File: config.mk
export PLATFORM = ihp-sg13g2
export DESIGN_NAME = reset_sequencer
export DESIGN_NICKNAME = d
export VERILOG_FILES = /design/src/rtl/reset_seq_pkg.sv /design/src/rtl/reset_sequencer_lock_filter.sv /design/src/rtl/reset_sequencer.sv
export SDC_FILE = /design/constraint.sdc
export NUM_CORES = 1
export LEC_CHECK = 0
export BUFFER_PORTS_ARGS = -buffer_cell sg13g2_buf_2
export CORE_AREA = 35 35 98 101
export DETAILED_ROUTE_END_ITERATION = 6
export DIE_AREA = 0 0 133 136
export GPL_TIMING_DRIVEN = 0
export PLACE_DENSITY = 0.7
export SLEW_MARGIN = 10
export SYNTH_ARGS = -nofsm -noshare
export SYNTH_HDL_FRONTEND = slang
export SYNTH_SLANG_ARGS = --single-unit
File: constraint.sdc
create_clock -name clock -period 1.7 [get_ports clock]
set_input_delay 0.17 -clock clock [delete_from_list [all_inputs] [get_ports clock]]
set_output_delay 0.17 -clock clock [all_outputs]
set_load 0.03 [all_outputs]
File: src/rtl/reset_seq_pkg.sv
// Shared types and helpers for the staged reset release controller.
package reset_seq_pkg;

  typedef enum logic [1:0] {
    HOLD    = 2'd0,
    STRETCH = 2'd1,
    RELEASE = 2'd2,
    RUN     = 2'd3
  } seq_state_e;

  // Width that holds the largest terminal count of any sequencer counter.
  function automatic int unsigned cnt_width(input int unsigned a,
                                            input int unsigned b,
                                            input int unsigned c);
    int unsigned m;
    m = a;
    if (b > m) m = b;
    if (c > m) m = c;
    return $clog2(m + 1);
  endfunction

endpackage

File: src/rtl/reset_sequencer_lock_filter.sv
// Consecutive-high filter on pll_lock; lock_ok strobes on the edge that
// samples the LOCK_FILTER-th consecutive high.
module lock_filter
  import reset_seq_pkg::*;
#(
  parameter int unsigned LOCK_FILTER = 8,
  parameter int unsigned CNT_W       = 4
) (
  input  logic clock,
  input  logic reset,
  input  logic pll_lock,
  input  logic clear,
  output logic lock_ok
);

  logic [CNT_W-1:0] lock_cnt_q, lock_cnt_d;

  // Count consecutive high samples, saturating at LOCK_FILTER.
  always_comb begin
    lock_cnt_d = lock_cnt_q;
    if (clear || !pll_lock) begin
      lock_cnt_d = '0;
    end else if (lock_cnt_q != CNT_W'(LOCK_FILTER)) begin
      lock_cnt_d = lock_cnt_q + 1'b1;
    end
    lock_ok = !clear && pll_lock && (lock_cnt_q == CNT_W'(LOCK_FILTER - 1));
  end

  // Counter register.
  always_ff @(posedge clock) begin
    if (reset) lock_cnt_q <= '0;
    else       lock_cnt_q <= lock_cnt_d;
  end

endmodule

File: src/rtl/reset_sequencer.sv
// Staged reset release controller: lock filter, reset stretch, staged
// active-low release, and software reset handshake.
module reset_sequencer
  import reset_seq_pkg::*;
#(
  parameter int unsigned NUM_STAGES  = 3,
  parameter int unsigned LOCK_FILTER = 8,
  parameter int unsigned HOLD_CYCLES = 16,
  parameter int unsigned STAGE_GAP   = 4
) (
  input  logic                  clock,
  input  logic                  reset,
  input  logic                  pll_lock,
  input  logic                  sw_reset_req,
  output logic                  sw_reset_ack,
  output logic [NUM_STAGES-1:0] reset_n_out,
  output logic                  ready
);

  localparam int unsigned CNT_W = cnt_width(LOCK_FILTER, HOLD_CYCLES, STAGE_GAP);
  localparam int unsigned STG_W = $clog2(NUM_STAGES + 1);
  localparam logic [NUM_STAGES-1:0] STAGE0 = NUM_STAGES'(1);

  seq_state_e             state_q, state_d;
  logic [CNT_W-1:0]       cnt_q, cnt_d;
  logic [STG_W-1:0]       stage_q, stage_d;
  logic [NUM_STAGES-1:0]  rst_n_q, rst_n_d;
  logic                   ready_q, ready_d;
  logic                   ack_q, ack_d;
  logic                   lock_ok;

  lock_filter #(
    .LOCK_FILTER (LOCK_FILTER),
    .CNT_W       (CNT_W)
  ) u_lock_filter (
    .clock    (clock),
    .reset    (reset),
    .pll_lock (pll_lock),
    .clear    (state_q != HOLD),
    .lock_ok  (lock_ok)
  );

  // Next-state and output logic; lock loss outranks the software request.
  always_comb begin
    state_d = state_q;
    cnt_d   = cnt_q;
    stage_d = stage_q;
    rst_n_d = rst_n_q;
    ready_d = ready_q;
    ack_d   = 1'b0;
    if (state_q == HOLD) begin
      if (lock_ok) begin
        state_d = STRETCH;
        cnt_d   = '0;
      end
    end else if (!pll_lock) begin
      state_d = HOLD;
      cnt_d   = '0;
      stage_d = '0;
      rst_n_d = '0;
      ready_d = 1'b0;
    end else begin
      case (state_q)
        STRETCH: begin
          if (cnt_q == CNT_W'(HOLD_CYCLES - 1)) begin
            cnt_d   = '0;
            stage_d = STG_W'(1);
            rst_n_d = STAGE0;
            if (NUM_STAGES == 1) begin
              state_d = RUN;
              ready_d = 1'b1;
            end else begin
              state_d = RELEASE;
            end
          end else begin
            cnt_d = cnt_q + 1'b1;
          end
        end
        RELEASE: begin
          if (cnt_q == CNT_W'(STAGE_GAP - 1)) begin
            cnt_d   = '0;
            stage_d = stage_q + 1'b1;
            // Thermometer fill: released bits are always a contiguous run from bit 0.
            rst_n_d = (rst_n_q << 1) | STAGE0;
            if (stage_q == STG_W'(NUM_STAGES - 1)) begin
              state_d = RUN;
              ready_d = 1'b1;
            end
          end else begin
            cnt_d = cnt_q + 1'b1;
          end
        end
        RUN: begin
          if (sw_reset_req) begin
            state_d = STRETCH;
            cnt_d   = '0;
            stage_d = '0;
            rst_n_d = '0;
            ready_d = 1'b0;
            ack_d   = 1'b1;
          end
        end
        default: begin
          state_d = HOLD;
        end
      endcase
    end
  end

  // State and output registers.
  always_ff @(posedge clock) begin
    if (reset) begin
      state_q <= HOLD;
      cnt_q   <= '0;
      stage_q <= '0;
      rst_n_q <= '0;
      ready_q <= 1'b0;
      ack_q   <= 1'b0;
    end else begin
      state_q <= state_d;
      cnt_q   <= cnt_d;
      stage_q <= stage_d;
      rst_n_q <= rst_n_d;
      ready_q <= ready_d;
      ack_q   <= ack_d;
    end
  end

  assign reset_n_out  = rst_n_q;
  assign ready        = ready_q;
  assign sw_reset_ack = ack_q;

endmodule

==> results of run 1 <==
-- synth_stat cells (all sizes together) (2+ instances only) --
| cell type | instances |
|---|---|
| buf | 5 |
| a21oi | 12 |
| nand4 | 2 |
| xor2 | 3 |
| nor2 | 11 |
| nor4 | 3 |
| a21o | 3 |
| nand3 | 9 |
| or2 | 3 |
| xnor2 | 2 |
| o21ai | 8 |
| nand2b | 6 |
| inv | 9 |
| a22oi | 2 |
| nor2b | 5 |
| nand2 | 6 |
| nor3 | 7 |
| and2 | 2 |
| dfrbpq | 19 |
-- cells by family (layout without fill, tap and decap cells) --
family | count (synthesis) | count (layout) | synth area share
compound gates | 25 | 25 | 0.129
mux | 1 | 1 | 0.00946
other cells | 1 | 19 | 0.00378
buf+inv | 14 | 31 | 0.0634
xor+xnor | 5 | 5 | 0.0378
flops | 19 | 19 | 0.485
simple gates | 58 | 58 | 0.272
-- per-layer routing --
metal | track usage | vias up | wire length (µm)
Metal1 | - | 487 | -
Metal2 | 0.0662 | 363 | 1720
Metal3 | 0.0358 | 16 | 1310
Metal4 | 0 | 0 | 72
Metal5 | 0 | - | 0
-- flip-flops by register name, summed over array words and instances, names as in the netlist --
signal and count:
u_lock_filter.lock_cnt_q 5, reset_n_out 3, cnt_q 5, stage_q 2, state_q 2, sw_reset_ack 1, ready 1
-- cell usage in the layout (no fill, tap or decap), types with 7 or more instances in the layout --
cell / synthesis / final
o21ai_1: 8 / 8
nand3_1: 9 / 9
dfrbpq_1: 19 / 19
buf_2: 2 / 14
tiehi: 1 / 19
nor2_1: 11 / 11
nor3_1: 7 / 7
a21oi_1: 11 / 11
inv_1: 8 / 9
-- power groups by stage --
stage	logic (mW)	clock network [mW]	registers, mW
6_report	0.0197	0.155	0.605
2_1_floorplan	0.0133	0	0.614
3_3_place_gp	0.0187	0	0.614
5_1_grt	0.0220	0.179	0.603
3_5_place_dp	0.0191	0	0.615
4_1_cts	0.0191	0.163	0.604
-- tightest hold or removal path, cell delays in order --
cell	delay, ns
buf_2	0.07
nand2_1	0.06
nor3_1	0.04
-- per-stage QoR --
stage          power (mW)  setup slack (ns)   util  cell area (µm²)  std cells
4_1_cts             0.786             0.398  0.576             2190        158
6_report            0.780             0.407  0.576             2190        158
3_5_place_dp        0.634             0.429  0.563             2140        152
5_1_grt             0.804             0.306  0.576             2190        158
2_1_floorplan       0.628             0.709      -             2050        141
3_3_place_gp        0.633             0.579  0.555             2110        148
-- layout make-up --
cell class | count | area [µm²]
clock inverter | 1 | 5.44
tie | 19 | 138
fill | 217 | 1610
inverter | 9 | 50.8
timing repair buffer | 11 | 92.5
clock buffer | 5 | 45.4
sequential | 19 | 931
buffer | 5 | 70.8
multi-input combinational | 89 | 858
-- final timing paths --
| kind | start | end | slack [ns] | cells after the start |
|---|---|---|---|---|
| min reg2reg | reset_n_out[2] | reset_n_out[2] | 0.31 | 2 |
| max reg2reg | cnt_q[0] | reset_n_out[1] | 0.41 | 7 |
| max | cnt_q[0] | reset_n_out[1] | 0.41 | 7 |
| min | sw_reset_req | sw_reset_ack | 0.18 | 3 |
==> out/metrics.yaml, run 1 <==
power_and_ir_drop:
  p_sw_frac: 0.142
  peakVddDrop_v: 0.00229
  cellPowerDensity_nw_per_um2: 356
  clock_power_share: 0.199
  pwr-share-seq: 0.776
  intPower_uw: 669
  p_sw_uw: 111
  leakage_nw: 107
  comb_power_share: 0.025
cts:
  cts-buffers-inserted: 5
  clock-sinks: 19
  ctsHtreeMaxLevel: 2
  cts_tree: "done"
  clockBufferDepth: 2
  cts_hold_buf: 0
  clock_latency_ns: 0.20
  clk_pin_slew_ns: 0.05
  cts-root-buf: "buf_2"
  cts_setup_buffers: 0
  cts_resized: 0
placement:
  routabilityCongestion: 0.474
  io_buffers: 7
  dp.final_hpwl_um: 2430
global_route:
  grt_use_total: 0.0246
  overflow: 0
  grt_max_degree: 9
  grt_pass1_wl_um: 4800
  grt_pass1_vias: 806
  antenna_found_initial: 0
setup_path:
  path_cells: "and2_1 -> nand4_1 -> a22oi_1 -> buf_4 -> buf_1 -> nand3_1 -> a21oi_1"
  crit_path_start_kind: "flip-flop"
  cp_data_required_time_ns: 1.77
  path_buf_inv: 2
  worst_path_largest_cell_delay_ns: 0.25
  worstPathArrival_ns: 1.36
  endpoint_kind: "flip-flop"
  crit_type: "reg -> reg"
  crit_fanout: 8
  critPathSlowestCell: "dfrbpq_1"
  critPathTopFamily: "simple AND/OR/NAND/NOR gates"
timing:
  fin_worst_skew_ns: 0.00240
  hold_viol_final: 0
  drv_fanout: 0
  max_freq_mhz: 773
  tns_ns: 0
  finalCriticalPeriod_ns: 1.29
  tightest_slew_ns: 0.260
  holdWs_ns: 0.176
  setup-violations-final: 0
  final_max_slew_viol_count: 0
  rsz0062_at_grt: "no"
  finalCritPeriodShare: 0.761
  slew_headroom: 0.896
floorplanning:
  dieArea_um2: 18100
  coreArea_um2: 3800
  io_pins: 9
  initial_core_util: 0.504
  dieWidth_um: 133
  die_y_um: 136
  nWellTaps: 0
  row_count: 16
synth:
  yosysWarnings: 1
  synthTopCellsByArea: "dfrbpq_1 49%, a21oi_1 5.2%, nand3_1 4.3%"
  yosysTopAreaCellShare: 0.485
  yosysUniqueCellTypes: 29
  synth_top_cell_by_area: "dfrbpq_1"
  syn_area_um2: 1920
  syn_inst: 123
  synth-seq-area-share: 0.485
  syn_avg_cell_area_um2: 15.6
  ys.flop_type: "dfrbpq_1"
  synth_seq_cells: 19
detailed_routing:
  drt.antenna.violating_nets: 0
  routed_wl_um: 3100
  drc: 0
  drt_iter0_drc: 14
  avgViaCountPerCell: 5.48
  dr.pass1.iters: 4
  routedWlPerCell_um: 19.6
  dr_total_vias: 866
status:
  run_status: "finished clean"
finish:
  fin_nets: 163
  layout-drive-gt1-share: 0.120
  area_delta_synth_final_pct: 14.3
  diodes: 0
run:
  maxCapViolCount: 0
min_path:
  hold_path_class: "in -> reg"
(Power assumes the default switching activity.)
==> run 2, diff against run 1 <==
clock period = 1.2 ns   (was 1.7 ns; I/O delays follow)
==> run 2 against run 1 <==
Against the previous run:
- fmax up 17%
- flip-flop and latch count unchanged
- routed wire length up 1.9%
- clock skew about the same
- critical path depth up 1
- combinational power up 43%
- critical endpoint unchanged
- worst setup slack worse by 0.32 ns
- final cell count up 3.2%
==> out/metrics.yaml, run 2 (synthesis gave the netlist of run 1 again) <==
power_and_ir_drop:
  intPower_uw: 948  # +42%
  peakVddDrop_v: 0.00319  # +39%
  pwr-share-seq: 0.777  # about the same
  cellPowerDensity_nw_per_um2: 491  # +38%
  clock_power_share: 0.197  # -0.002
  leakage_nw: 105  # -1.8%
  comb_power_share: 0.025  # about the same
  p_sw_frac: 0.140  # -0.00179
  p_sw_uw: 155  # +40%
floorplanning:
  dieArea_um2: 18100  # unchanged
  row_count: 16  # unchanged
  io_pins: 9  # unchanged
  die_y_um: 136  # unchanged
  coreArea_um2: 3800  # unchanged
  initial_core_util: 0.504  # unchanged
  dieWidth_um: 133  # unchanged
  nWellTaps: 0  # unchanged
cts:
  clockBufferDepth: 2  # unchanged
  ctsHtreeMaxLevel: 2  # unchanged
  cts-root-buf: "buf_2"
  clk_pin_slew_ns: 0.05  # about the same
  cts_tree: "done"
  clock-sinks: 19  # unchanged
  cts-buffers-inserted: 5  # unchanged
  clock_latency_ns: 0.19  # about the same
  cts_hold_buf: 0  # unchanged
finish:
  diodes: 0  # unchanged
  final_common_cell: "tiehi"
  layout-drive-gt1-share: 0.160  # +0.0393
  fin_nets: 168  # +3.1%
  area_delta_synth_final_pct: 17.2
  finish.utilization: 0.591  # +0.0148
  nFillCells: 210  # -3.2%
  regArea_um2: 938  # +0.78%
  final_cell_mix: "19 x tiehi, 15 x buf_2, 15 x dfrbpq_1"
  multi_input_area_um2: 862  # +0.42%
min_path:
  hold_path_depth: 3  # unchanged
  hold_path_class: "in -> reg"
detailed_routing:
  dr_total_vias: 876  # +1.2%
  top_layer_used: "Metal4"
  drc: 0  # unchanged
  routed_wl_um: 3160  # +1.9%
  metal4WireLength_um: 56  # -22%
  wl_metal3_um: 1320  # +0.84%
  drt.antenna.violating_nets: 0  # unchanged
  avgViaCountPerCell: 5.37  # -1.9%
  routedWlPerCell_um: 19.4  # -1.2%
  wirelength_metal2_um: 1790  # +3.7%
  drt_iter0_drc: 14  # unchanged
  dr.pass1.iters: 4  # unchanged
setup_path:
  ff2ff_path_depth: 8  # +1
  critPathSlowestCell: "dfrbpq_2"
  worst_path_largest_cell_delay_ns: 0.22  # -0.03 ns
  cp_data_required_time_ns: 1.27  # -0.50 ns
  crit_path_start_kind: "flip-flop"
  endpoint_kind: "flip-flop"
  worstPathArrival_ns: 1.18  # -0.18 ns
  crit_type: "reg -> reg"
  crit_fanout: 8  # unchanged
  path_cells: "buf_8 -> buf_2 -> a21oi_1 -> a22oi_1 -> buf_4 -> buf_4 -> nand3_1 -> a21oi_1"
status:
  run_status: "finished clean"
timing:
  setup-violations-final: 0  # unchanged
  holdWs_ns: 0.136  # -0.0397 ns
  max_freq_mhz: 902  # +17%
  finalCriticalPeriod_ns: 1.11  # -0.184 ns
  slew_headroom: 0.903  # +0.00686
  finalCritPeriodShare: 0.924  # +0.163
  hold_viol_final: 0  # unchanged
  tightest_slew_ns: 0.242  # -0.0172 ns
  rsz0062_at_grt: "no"
  final_max_slew_viol_count: 0  # unchanged
  drv_fanout: 0  # unchanged
  fin_worst_skew_ns: 0.00227  # -0.000135 ns
global_route:
  grt_use_total: 0.0247  # +0.000111
  grt_pass1_vias: 816  # +1.2%
  overflow: 0  # unchanged
  grt_pass1_wl_um: 4810  # +0.29%
  grt_max_degree: 9  # unchanged
  antenna_found_initial: 0  # unchanged
placement:
  routabilityCongestion: 0.474  # unchanged
  dp.final_hpwl_um: 2430  # unchanged
  io_buffers: 7  # unchanged
run:
  maxCapViolCount: 0  # unchanged
==> run 2: cell types whose count changed in the layout (fill, tap and decap cells not counted), sizes merged <==
cell | before | now
buf | 21 | 26
==> run 2: critical path: cells and delay by family, from the launching register on <==
family | cells | cell delay [ns]
DFF | 1 | 0.22
and+or+nand+nor | 1 | 0.09
AOI/OAI and AO/OA | 3 | 0.27
buffers and inverters | 4 | 0.41
==> run 2: power by group through the flow <==
stage	logic, mW	clock network [mW]	registers (mW)
after global placement	0.0265	0	0.871
after global routing	0.0315	0.258	0.855
after floorplan	0.0188	0	0.870
after detailed placement	0.0270	0	0.871
final	0.0281	0.218	0.857
after CTS	0.0270	0.231	0.856
==> run 2: routing by layer <==
layer,vias to the layer above,global-route usage
Metal3,10,0.0362
Metal2,371,0.0662
Metal1,495,-
Metal4,0,0
Metal5,-,0
==> run 2: cell type report <==
cell class,instances,area share
clock inverters,1,0.00242
inverters,9,0.0226
multi-input cells,89,0.383
clock buffers,5,0.0202
flip-flops and latches,19,0.417
plain buffers,5,0.0315
repair buffers,16,0.0613
tie cells,19,0.0613
==> run 2: per-stage QoR <==
step                      cells  area (µm²)  power, mW  TNS, ns  setup WS (ns)
final                       163        2250       1.10        0         0.0912
after global routing        163        2250       1.14        0        0.00260
after CTS                   160        2210       1.11        0         0.0243
after detailed placement    152        2140      0.898   -0.232        -0.0715
after global placement      148        2110      0.897        0         0.0792
after floorplan             141        2050      0.889        0          0.209
==> run 2: worst paths after layout <==
path | slack [ns] | endpoint | startpoint
setup reg to reg | 0.09 | reset_n_out[1] | state_q[1]
setup / recovery | 0.09 | reset_n_out[1] | state_q[1]
hold reg to reg | 0.31 | reset_n_out[2] | reset_n_out[2]
hold / removal | 0.14 | sw_reset_ack | sw_reset_req
==> run 2: timing repair <==
action,4_1_cts,5_1_grt
endpoints found under the setup margin,8,7
gates resized for setup,3,5
setup buffers,2,3
pin swaps,2,1
==> run 3, diff against run 2 <==
RECOVER_POWER = 50   (was unset)
clock period = 1.3 ns   (was 1.2 ns; I/O delays follow)
==> run 3 against run 2 <==
Against the previous run:
- worst setup slack improved by 0.018 ns
- worst hold slack got worse by 0.0013 ns
- non-clock buffer count fell by 2
- final cell count fell by 1.2%
- critical path type unchanged
- combinational power is 8.9% lower
- design area down 1.7%
- sequential share of layout area grew 0.47 points
==> out/metrics.yaml, run 3 (synthesis gave the netlist of run 1 again) <==
detailed_routing:
  routedWlPerCell_um: 19.6  # +0.92%
  drt_iter0_drc: 24  # +10
  drt.antenna.violating_nets: 0  # unchanged
  avgViaCountPerCell: 5.43  # +1.1%
  routed_wl_um: 3150  # -0.32%
  drc: 0  # unchanged
  wirelength_metal2_um: 1740  # -2.5%
  dr_total_vias: 875  # -0.11%
  metal4WireLength_um: 98  # +75%
  wl_metal3_um: 1310  # -0.53%
  dr.pass1.iters: 4  # unchanged
power_and_ir_drop:
  leakage_nw: 106  # +1.4%
  p_total_mw: 1.02  # -7.6%
  cellPowerDensity_nw_per_um2: 461  # -6.0%
  peakVddDrop_v: 0.00373  # +17%
finish:
  layout-drive-gt1-share: 0.0994  # -0.0601
  final_cell_mix: "19 x tiehi, 18 x dfrbpq_1, 11 x buf_2, 11 x nor2_1, 11 x a21oi_1"
  finish.utilization: 0.581  # -0.0100
  area_delta_synth_final_pct: 15.2
  diodes: 0  # unchanged
  nFillCells: 213  # +1.4%
  fin_nets: 166  # -1.2%
  final_common_cell: "tiehi"
global_route:
  grt_pass1_vias: 806  # -1.2%
  metal4_usage: 0  # unchanged
  use_metal3: 0.0358  # -0.000391
  grt_pass1_wl_um: 4800  # -0.29%
  grt_use_total: 0.0246  # -0.000111
  grt_max_degree: 9  # unchanged
  overflow: 0  # unchanged
  global_route.peak_usage_layer: "Metal2"
  use_metal2: 0.0662  # unchanged
  antenna_found_initial: 0  # unchanged
timing:
  finalCritPeriodShare: 0.916  # -0.00772
  max_freq_mhz: 839  # -6.9%
  tightest_slew_ns: 0.252  # +0.00949 ns
  tns_ns: 0  # unchanged
  setup-violations-final: 0  # unchanged
  drv_fanout: 0  # unchanged
  slew_headroom: 0.900  # -0.00379
  hold_viol_final: 0  # unchanged
  rsz0062_at_grt: "no"
  final_max_slew_viol_count: 0  # unchanged
  finalCriticalPeriod_ns: 1.19  # +0.0824 ns
  fin_worst_skew_ns: 0.00179  # -0.000480 ns
placement:
  io_buffers: 7  # unchanged
  routabilityCongestion: 0.474  # unchanged
  dp.final_hpwl_um: 2430  # unchanged
setup_path:
  cp_data_required_time_ns: 1.37  # +0.10 ns
  crit_type: "reg -> reg"
  worstPathArrival_ns: 1.26  # +0.08 ns
  crit_fanout: 8  # unchanged
  endpoint_kind: "flip-flop"
  crit_path_start_kind: "flip-flop"
cts:
  ctsHtreeMaxLevel: 2  # unchanged
  cts_tree: "done"
  cts_hold_buf: 0  # unchanged
  clock-sinks: 19  # unchanged
  clockBufferDepth: 2  # unchanged
  clk_pin_slew_ns: 0.06  # about the same
  cts-buffers-inserted: 5  # unchanged
  clock_latency_ns: 0.20  # about the same
  cts-root-buf: "buf_2"
floorplanning:
  row_count: 16  # unchanged
  nWellTaps: 0  # unchanged
  io_pins: 9  # unchanged
  dieArea_um2: 18100  # unchanged
  dieWidth_um: 133  # unchanged
  coreArea_um2: 3800  # unchanged
  die_y_um: 136  # unchanged
  initial_core_util: 0.504  # unchanged
status:
  run_status: "finished clean"
min_path:
  hold_path_class: "in -> reg"
run:
  maxCapViolCount: 0  # unchanged
-- run 3: changes by cell type in the layout (fill, tap and decap cells not counted), sizes merged --
cell / previous run / this run
buf: 26 / 23
dlygate4sd1: 0 / 1
-- run 3: critical path, stage by stage, from the launching register on --
cell and delay [ns]:
dfrbpq_1 0.21, dlygate4sd1_1 0.19, buf_1 0.15, nor2_1 0.14, nand3_1 0.24, nor3_1 0.13
-- run 3: where the power goes --
part | internal [mW] | switching, mW
clock network | 0.0786 | 0.124
registers | 0.789 | 0.00189
logic | 0.00698 | 0.0186
total | 0.874 | 0.145
-- run 3: worst paths after layout --
check / from / endpoint / slack, ns / cells past startpoint
hold reg to reg: reset_n_out[2] / reset_n_out[2] / 0.31 / 2
setup reg to reg: state_q[0] / u_lock_filter.lock_cnt_q[0] / 0.11 / 5
hold / removal: sw_reset_req / sw_reset_ack / 0.13 / 3
setup / recovery: state_q[0] / u_lock_filter.lock_cnt_q[0] / 0.11 / 5
-- run 3: stage by stage --
stage / hold WS [ns] / instance area, µm² / instances / setup WS (ns)
4_1_cts: 0.128 / 2190 / 158 / 0.0175
6_report: 0.135 / 2210 / 161 / 0.109
2_1_floorplan: 0.232 / 2050 / 141 / 0.309
3_3_place_gp: 0.291 / 2110 / 148 / 0.179
3_5_place_dp: 0.300 / 2140 / 152 / 0.0285
5_1_grt: 0.123 / 2210 / 161 / 0.00255
-- run 3: layout make-up --
| cell class | instances | area [µm²] | area share |
|---|---|---|---|
| clock inverters | 1 | 5.44 | 0.00246 |
| tie cells | 19 | 138 | 0.0624 |
| repair buffers | 14 | 109 | 0.0493 |
| plain buffers | 5 | 70.8 | 0.0320 |
| clock buffers | 5 | 45.4 | 0.0205 |
| flip-flops and latches | 19 | 933 | 0.422 |
| inverters | 9 | 50.8 | 0.0230 |
| multi-input cells | 89 | 858 | 0.388 |
-- run 3: metal layers --
layer,share of wire,up-vias
Metal1,-,490
Metal2,0.55,365
Metal3,0.42,20
Metal4,0.031,0
Metal5,0,-
-- run 3: timing repair --
action,4_1_cts,5_1_grt
gates resized for setup,0,3
pin swaps,1,1
setup endpoints to repair,1,7
setup buffers,0,3
